## config.mk

```make
export PLATFORM = asap7
export DESIGN_NAME = nco_tone_sequencer
export DESIGN_NICKNAME = d
export VERILOG_FILES = /design/src/rtl/nco_tone_sequencer.sv
export SDC_FILE = /design/constraint.sdc
export NUM_CORES = 1
export LEC_CHECK = 0
export BUFFER_PORTS_ARGS = -buffer_cell BUFx4_ASAP7_75t_R
export CAP_MARGIN = 20
export CORE_ASPECT_RATIO = 1.1
export CORE_MARGIN = 2
export CORE_UTILIZATION = 50
export CORNER = BC
export CTS_CLUSTER_DIAMETER = 20
export DETAILED_ROUTE_END_ITERATION = 8
export GPL_ROUTABILITY_DRIVEN = 0
export MAX_ROUTING_LAYER = M5
export PLACE_DENSITY_LB_ADDON = 0.05
export SLEW_MARGIN = 0
export SYNTH_ARGS = -nofsm -noshare
export SYNTH_HDL_FRONTEND = slang
export SYNTH_SLANG_ARGS = --single-unit
```

## constraint.sdc

```tcl
# times in ps, capacitances in fF
create_clock -name clk -period 6250 [get_ports clk]
set_clock_uncertainty 10 [all_clocks]
set_input_delay 1562.5 -clock clk [delete_from_list [all_inputs] [get_ports clk]]
set_output_delay 1562.5 -clock clk [all_outputs]
set_load 5 [all_outputs]
```

## src/rtl/nco_tone_sequencer.sv

```systemverilog
// Tone-sweep controller: steps a flop table of {phinc_a, phinc_b, dwell} segments
// and drives the two NCO phase increments, DAC mute and segment/done status.
module nco_tone_sequencer #(
  parameter int DEPTH = 8,
  parameter int PHW   = 32,
  parameter int DWW   = 24,
  parameter int AW    = $clog2(DEPTH)
) (
  input  logic           clk,
  input  logic           areset,
  input  logic           cfg_we,
  input  logic [AW-1:0]  cfg_addr,
  input  logic [PHW-1:0] cfg_phinc_a,
  input  logic [PHW-1:0] cfg_phinc_b,
  input  logic [DWW-1:0] cfg_dwell,
  input  logic [AW:0]    num_seg,
  input  logic           loop_en,
  input  logic           start,
  input  logic           stop,
  output logic [PHW-1:0] phinc_a,
  output logic [PHW-1:0] phinc_b,
  output logic           dac_mute,
  output logic           busy,
  output logic [AW-1:0]  seg_idx,
  output logic           seg_strobe,
  output logic           done,
  output logic [1:0]     dbg_state
);

  // Control handshake: start/stop are single-cycle pulses with no ready; start is
  // accepted only in IDLE with num_seg != 0 and stop low, stop is honoured in LOAD/RUN.
  typedef enum logic [1:0] {
    S_IDLE = 2'd0,
    S_LOAD = 2'd1,
    S_RUN  = 2'd2
  } state_t;

  localparam logic [AW-1:0]  IDX_ONE = 1;
  localparam logic [DWW-1:0] CNT_ONE = 1;

  state_t         r_state, w_state_nxt;
  logic [AW-1:0]  r_last, w_last_nxt;
  logic [AW-1:0]  r_idx, w_idx_nxt;
  logic [DWW-1:0] r_cnt, w_cnt_nxt;
  logic [PHW-1:0] r_phinc_a, w_phinc_a_nxt;
  logic [PHW-1:0] r_phinc_b, w_phinc_b_nxt;
  logic           r_mute, w_mute_nxt;
  logic           r_busy, w_busy_nxt;
  logic [AW-1:0]  r_seg_idx, w_seg_idx_nxt;
  logic           r_strobe, w_strobe_nxt;
  logic           r_done, w_done_nxt;

  logic [PHW-1:0] r_tab_a [DEPTH];
  logic [PHW-1:0] r_tab_b [DEPTH];
  logic [DWW-1:0] r_tab_d [DEPTH];

  logic [AW-1:0]  w_start_last;
  logic [DWW-1:0] w_dwell_rd;
  logic [DWW-1:0] w_dwell_eff;
  logic           w_start_ok;

  always_ff @(posedge clk or posedge areset) begin
    if (areset) begin
      for (int i = 0; i < DEPTH; i++) begin
        r_tab_a[i] <= '0;
        r_tab_b[i] <= '0;
        r_tab_d[i] <= '0;
      end
    end else if (cfg_we) begin
      r_tab_a[cfg_addr] <= cfg_phinc_a;
      r_tab_b[cfg_addr] <= cfg_phinc_b;
      r_tab_d[cfg_addr] <= cfg_dwell;
    end
  end

  // DEPTH is a power of two, so num_seg >= DEPTH exactly when its top bit is set.
  assign w_start_last = num_seg[AW] ? {AW{1'b1}} : (num_seg[AW-1:0] - IDX_ONE);
  assign w_start_ok   = start && !stop && (num_seg != '0);
  assign w_dwell_rd   = r_tab_d[r_idx];
  assign w_dwell_eff  = (w_dwell_rd == '0) ? CNT_ONE : w_dwell_rd;

  always_comb begin
    w_state_nxt   = r_state;
    w_last_nxt    = r_last;
    w_idx_nxt     = r_idx;
    w_cnt_nxt     = r_cnt;
    w_phinc_a_nxt = r_phinc_a;
    w_phinc_b_nxt = r_phinc_b;
    w_mute_nxt    = r_mute;
    w_busy_nxt    = r_busy;
    w_seg_idx_nxt = r_seg_idx;
    w_strobe_nxt  = 1'b0;
    w_done_nxt    = 1'b0;
    case (r_state)
      S_IDLE: begin
        if (w_start_ok) begin
          w_state_nxt = S_LOAD;
          w_last_nxt  = w_start_last;
          w_idx_nxt   = '0;
          w_busy_nxt  = 1'b1;
        end
      end
      S_LOAD: begin
        if (stop) begin
          w_state_nxt   = S_IDLE;
          w_phinc_a_nxt = '0;
          w_phinc_b_nxt = '0;
          w_mute_nxt    = 1'b1;
          w_busy_nxt    = 1'b0;
          w_seg_idx_nxt = '0;
        end else begin
          w_state_nxt   = S_RUN;
          w_phinc_a_nxt = r_tab_a[r_idx];
          w_phinc_b_nxt = r_tab_b[r_idx];
          w_seg_idx_nxt = r_idx;
          w_cnt_nxt     = w_dwell_eff;
          w_strobe_nxt  = 1'b1;
          w_mute_nxt    = 1'b0;
        end
      end
      S_RUN: begin
        if (stop) begin
          w_state_nxt   = S_IDLE;
          w_phinc_a_nxt = '0;
          w_phinc_b_nxt = '0;
          w_mute_nxt    = 1'b1;
          w_busy_nxt    = 1'b0;
          w_seg_idx_nxt = '0;
        end else if (r_cnt == '0) begin
          // cnt=0 only marks the final segment's extra cycle, matching the LOAD
          // cycle that follows every other segment.
          w_state_nxt   = S_IDLE;
          w_phinc_a_nxt = '0;
          w_phinc_b_nxt = '0;
          w_mute_nxt    = 1'b1;
          w_busy_nxt    = 1'b0;
          w_seg_idx_nxt = '0;
          w_done_nxt    = 1'b1;
        end else if (r_cnt == CNT_ONE) begin
          if (r_idx != r_last) begin
            w_idx_nxt   = r_idx + IDX_ONE;
            w_state_nxt = S_LOAD;
          end else if (loop_en) begin
            w_idx_nxt   = '0;
            w_state_nxt = S_LOAD;
          end else begin
            w_cnt_nxt = '0;
          end
        end else begin
          w_cnt_nxt = r_cnt - CNT_ONE;
        end
      end
      default: w_state_nxt = S_IDLE;
    endcase
  end

  always_ff @(posedge clk or posedge areset) begin
    if (areset) begin
      r_state   <= S_IDLE;
      r_last    <= '0;
      r_idx     <= '0;
      r_cnt     <= '0;
      r_phinc_a <= '0;
      r_phinc_b <= '0;
      r_mute    <= 1'b1;
      r_busy    <= 1'b0;
      r_seg_idx <= '0;
      r_strobe  <= 1'b0;
      r_done    <= 1'b0;
    end else begin
      r_state   <= w_state_nxt;
      r_last    <= w_last_nxt;
      r_idx     <= w_idx_nxt;
      r_cnt     <= w_cnt_nxt;
      r_phinc_a <= w_phinc_a_nxt;
      r_phinc_b <= w_phinc_b_nxt;
      r_mute    <= w_mute_nxt;
      r_busy    <= w_busy_nxt;
      r_seg_idx <= w_seg_idx_nxt;
      r_strobe  <= w_strobe_nxt;
      r_done    <= w_done_nxt;
    end
  end

  assign phinc_a    = r_phinc_a;
  assign phinc_b    = r_phinc_b;
  assign dac_mute   = r_mute;
  assign busy       = r_busy;
  assign seg_idx    = r_seg_idx;
  assign seg_strobe = r_strobe;
  assign done       = r_done;
  assign dbg_state  = r_state;

endmodule
```

==> reports/metrics.csv, run 1 <==
metric,value,unit
Post-CTS Setup Bufs,0,
Worst-Skew Late Latency,78,ps
buffer levels on the longest clock path,3,
via count,40296,
"top cells by count, synth","NAND2x1 (1,009), DFFASRHQNx1 (807), OA21x2 (730), BUFx2 (290), AO21x1 (224)",
vias in the first global route,35082,
busiest layer in global routing,M2,
Die Wd,37.13,um
"Cell Area, Synth",603.6,um2
synthesized area per cell,0.1491,um2
setup TNS,0,ps
Slew HR,3.335,%
Via density,7.802,
Layout area overhead,10.24,%
Worst Reg2Reg Path Length in Cells,8,
yosys warns,1,
Syn Inst Count,4048,
Final setup violation count,0,
Critical Path AT,1881,ps
most common cell in the synthesized netlist,NAND2x1,
Peak Freq,0.5461,GHz
Die H,40.44,um
"top cells by area, synth","DFFASRHQNx1 (51%), NAND2x1 (15%), OA21x2 (12%), BUFx2 (3.5%), AO21x1 (3.2%)",
antenna-violating nets left,0,
Worst Hold Margin,28.61,ps
Period minus WS final,1831,ps
GR Layer Usage M3,20.75,%
P_int,0.0004036,W
RSZ-0062 raised after global routing,false,
post-route worst setup slack,4419,ps
Top Ports,174,
max-slew violations,0,
ys flop type,DFFASRHQNx1,
dpl hpwl,7812,um
port bufs,173,
Yosys cell types,41,
Total GRT Usage,13.95,%
flop2flop setup slack,5757,ps
status,finished clean,
DP Worst Slack,4364,ps
M4 global-route usage,2.643,%
nets,4899,
top-area cell type share of the netlist area,50.68,%
Combinational Power Share,29.1,%
Leakage Power,340.2,nW
share of layout cells above drive strength 1,28.87,%
Post-Route WL,13720,um
post-route DRC violation count,0,
# diodes,0,
fill cell count,6402,
hold_buf cts,0,
Worst setup SP type,primary input,
total grt overflow,0,
sequential share of power,45.8,%
VDD IR-drop max,0.2819,mV
Die Area,1501,um2
Worst-Margin Slew,309.3,ps
fraction of registers with async set or reset after synthesis,100.0,%
WL/cell,2.656,um
worst reg2reg startpoint,r_idx[1],
Util after Layout,55.65,%
Pre-Repair DR Iteration Count,4,
P per Cell Area,874.2,nW/um2
CP startpoint,cfg_addr[2],
WS Path Type,in2reg,
Required @ worst endpoint,6299,ps
Post-Layout Cell Count,5165,
Root Driver,BUFx8,
placed cells,5086,
Clock transition at path regs,13,ps
RR Endpoint,phinc_a[16],
htree depth,2,
P_sw,0.0001778,W
post-synthesis sequential element count,807,
max-cap viol count,0,
Final Cycle Share,29.30,%
Initial Util,50.49,%
clock network fraction of total power,25.2,%
Rows,134,
first-pass GRT wire length,20650,um
switching part of the total power,30.57,%
crit path capture,r_tab_d[58],
initial DRC count,960,
CP max FO,98,
cell taking the most area after synthesis,DFFASRHQNx1,
CP Capture Type,register,
sequential area share after synthesis,50.68,%
core area,1196,um2
Num CTS Buffers,44,
cts repair resizes,0,
worst min-delay path class,reg2reg,
CTS tree,built,
"Hold Vio Cnt, Final",0,
CTS sink cnt,807,
M2 GRT Util,27.66,%
largest net degree at the start of global routing,130,
-- worst max-delay path: stages --
cell and delay [ps]:
BUFx4 17, INVx1 11, OR3x4 51, BUFx6f 45, BUFx3 76, NAND2x1 22, OA21x2 18
-- routing by layer --
metal | wire [um] | part of all wire (%) | vias to the layer above
M3 | 6434 | 47 | 2172
M4 | 1355 | 9.9 | 167
M5 | 282 | 2.1 | 0
M7 | 0 | 0 | -
M1 | - | - | 14224
M6 | 0 | 0 | 0
M2 | 5645 | 41 | 23733
-- state kept, by name, indices dropped and copies added (netlist names) --
register / flops
phinc_a: 32
r_idx: 3
seg_strobe: 1
r_tab_d: 192
r_tab_b: 256
busy: 1
r_last: 3
dbg_state: 2
dac_mute: 1
r_tab_a: 256
done: 1
r_cnt: 24
phinc_b: 32
seg_idx: 3
-- metrics by stage --
stage / cell area [um2] / total power [W]
after global routing: 665.4 / 0.0005988
after detailed placement: 646.8 / 0.0004381
final: 665.4 / 0.0005817
after floorplan: 638.9 / 0.0004253
after global placement: 646.8 / 0.0004371
after CTS: 664.8 / 0.0005833
-- power by group through the flow --
stage | combinational (W) | sequential, W | clock, W
floorplan | 0.000142 | 0.000283 | 0
global placement | 0.000167 | 0.000270 | 0
detailed placement | 0.000168 | 0.000270 | 0
CTS | 0.000169 | 0.000266 | 0.000148
global route | 0.000177 | 0.000268 | 0.000153
finish | 0.000169 | 0.000266 | 0.000146
-- worst min path at each step --
stage	to	cells after the start	start	slack (ps)
2_1_floorplan	seg_idx[1]	1	seg_idx[1]	27
3_3_place_gp	seg_idx[1]	1	seg_idx[1]	28
3_5_place_dp	seg_idx[1]	1	seg_idx[1]	28
4_1_cts	seg_idx[1]	1	seg_idx[1]	28
5_1_grt	seg_idx[1]	1	seg_idx[1]	29
6_report	seg_idx[1]	1	seg_idx[1]	29
-- layout make-up --
cell class	count	area (um2)	area share (%)
repair buffers	216	22.76	3.420
well taps	336	9.798	1.472
tie cells	807	35.30	5.304
multi-input cells	2699	263.6	39.62
flip-flops and latches	807	305.9	45.97
clock inverters	6	0.5540	0.08326
inverters	223	10.03	1.507
clock buffers	71	17.47	2.625
-- kinds of logic after synthesis --
group / after synthesis / share of synthesized area (%)
simple gates: 1316 / 19.22
other cells: 1 / 0.007246
buf+inv: 541 / 5.724
xor+xnor: 4 / 0.1063
flops: 807 / 50.68
compound gates: 1379 / 24.26
-- layout by cell type, fill, tap and decap left out, types with 41 or more instances in the layout --
master	Yosys	final
NAND2x1	1009	1007
DFFASRHQNx1	807	807
TIEHIx1	1	807
OA21x2	730	730
AO21x1	224	224
INVx1	218	217
BUFx4	0	173
OAI21x1	149	149
OR2x2	141	141
OA211x2	135	135
AND3x1	86	84
AO22x1	65	65
BUFx16f	0	42
AO33x2	41	41
Note: power is estimated with default switching activity, not from simulation.
==> inputs of run 2 (changes only) <==
==> constraint.sdc (replaced) <==
# times in ps, capacitances in fF
create_clock -name clk -period 1740 [get_ports clk]
set_clock_uncertainty 10 [all_clocks]
set_input_delay 435 -clock clk [delete_from_list [all_inputs] [get_ports clk]]
set_output_delay 435 -clock clk [all_outputs]
set_load 5 [all_outputs]
==> reports/metrics.csv, run 2 (synthesis gave the netlist of run 1 again) <==
metric,value,unit
status,"finished, violations left",
failing checks,max-slew violations,
crit path capture,r_tab_d[77],
Initial Util,50.49,%
Pre-Repair DR Iteration Count,6,
Critical Path AT,786,ps
cts repair resizes,0,
worst reg2reg startpoint,r_idx[0],
Top Ports,174,
Util after Layout,55.79,%
flop2flop setup slack,1250,ps
Final Cycle Share,42.38,%
share of layout cells above drive strength 1,28.91,%
RSZ-0062 raised after global routing,false,
Post-Route WL,13800,um
hold_buf cts,0,
CTS sink cnt,807,
max-slew violations,73,
buffer levels on the longest clock path,3,
via count,40471,
fill cell count,6449,
Area after DPL,646.9,um2
Die Area,1501,um2
Die H,40.44,um
Hold Startpoint,seg_idx[1],
WS Path Type,in2reg,
"commonest cells after routing, fill and taps aside","NAND2x1 (1,007), DFFASRHQNx1 (807), TIEHIx1 (807)",
core area,1196,um2
CTS tree,built,
# diodes,0,
Num CTS Buffers,43,
biggest regs,"r_tab_a x256, r_tab_b x256, r_tab_d x192",
"most common cell after layout, fill and taps aside",NAND2x1,
Root Driver,BUFx8,
WL/cell,2.669,um
Post-CTS Setup Bufs,0,
post-route DRC violation count,0,
nets,4899,
CP Capture Type,register,
htree depth,2,
"Hold Vio Cnt, Final",0,
Die Wd,37.13,um
port bufs,173,
VDD IR-drop max,1.059,mV
Via density,7.831,
setup TNS,0,ps
Worst path max stage delay,69,ps
Final setup violation count,0,
CP max FO,81,
dpl hpwl,7915,um
Worst Hold Margin,28.24,ps
Period minus WS final,737.4,ps
CP startpoint,cfg_addr[0],
Leakage Power,342.0,nW
worst min-delay path class,reg2reg,
Total GRT Usage,14.09,%
post-layout instance area,667.1,um2
Layout area overhead,10.51,%
Peak Freq,1.356,GHz
total grt overflow,0,
Worst setup SP type,primary input,
Clock transition at path regs,15,ps
Required @ worst endpoint,1789,ps
RR Endpoint,r_cnt[0],
initial DRC count,952,
Slew HR,-7.574,%
vias in the first global route,35220,
Worst Reg2Reg Path Length in Cells,8,
Rows,134,
Worst-Margin Slew,344.2,ps
first-pass GRT wire length,20790,um
largest net degree at the start of global routing,129,
"Critical Path, Cell by Cell",BUFx4 > INVx1 > NAND2x1 > OR3x4 > BUFx3 > BUFx3 > NAND2x1 > OA21x2,
Worst-Skew Late Latency,82,ps
P per Cell Area,3179,nW/um2
antenna-violating nets left,0,
Worst path slowest cell,BUFx3,
max-cap viol count,0,
==> run 2: area by class of cell <==
class | instances | area (um2) | area share, %
tie | 807 | 35.30 | 5.291
clock inverter | 4 | 0.5540 | 0.08305
timing repair buffer | 217 | 22.79 | 3.416
inverter | 223 | 10.07 | 1.510
sequential | 807 | 305.9 | 45.86
clock buffer | 75 | 19.03 | 2.852
multi-input combinational | 2699 | 263.6 | 39.52
tap | 336 | 9.798 | 1.469
==> run 2: report_power, final <==
part / switching (W) / internal (W) / total (W)
Sequential: 0.000118 / 0.000838 / 0.000956
Clock: 0.000247 / 0.000306 / 0.000553
Combinational: 0.000277 / 0.000335 / 0.000612
Total: 0.000642 / 0.00148 / 0.00212
==> run 2: worst min path at each step <==
stage / to / slack [ps] / depth (start not counted)
floorplan: seg_idx[1] / 27 / 1
global placement: seg_idx[1] / 28 / 1
detailed placement: seg_idx[1] / 28 / 1
CTS: seg_idx[1] / 28 / 1
global route: seg_idx[1] / 29 / 1
finish: seg_idx[1] / 28 / 1
==> run 2: metal layers <==
metal	track usage [%]	vias to the layer above	routed length, um
M3	21.31	2307	6532
M1	-	14227	-
M4	2.446	163	1371
M7	-	-	0
M2	27.80	23774	5625
M6	-	0	0
M5	1.473	0	264
==> run 2: critical path: cells and delay by family <==
family | cells | cell delay [ps]
buffers and inverters | 4 | 157
AO/OA/AOI/OAI | 1 | 18
AND/OR/NAND/NOR | 3 | 97
==> run 2: through the flow <==
stage	worst slack (ps)	std cells	power, W
floorplan	248.2	4854	0.001496
global placement	943.5	5087	0.001573
detailed placement	941.6	5087	0.001576
CTS	1025	5166	0.002123
global route	1006	5168	0.002181
finish	1003	5168	0.002121
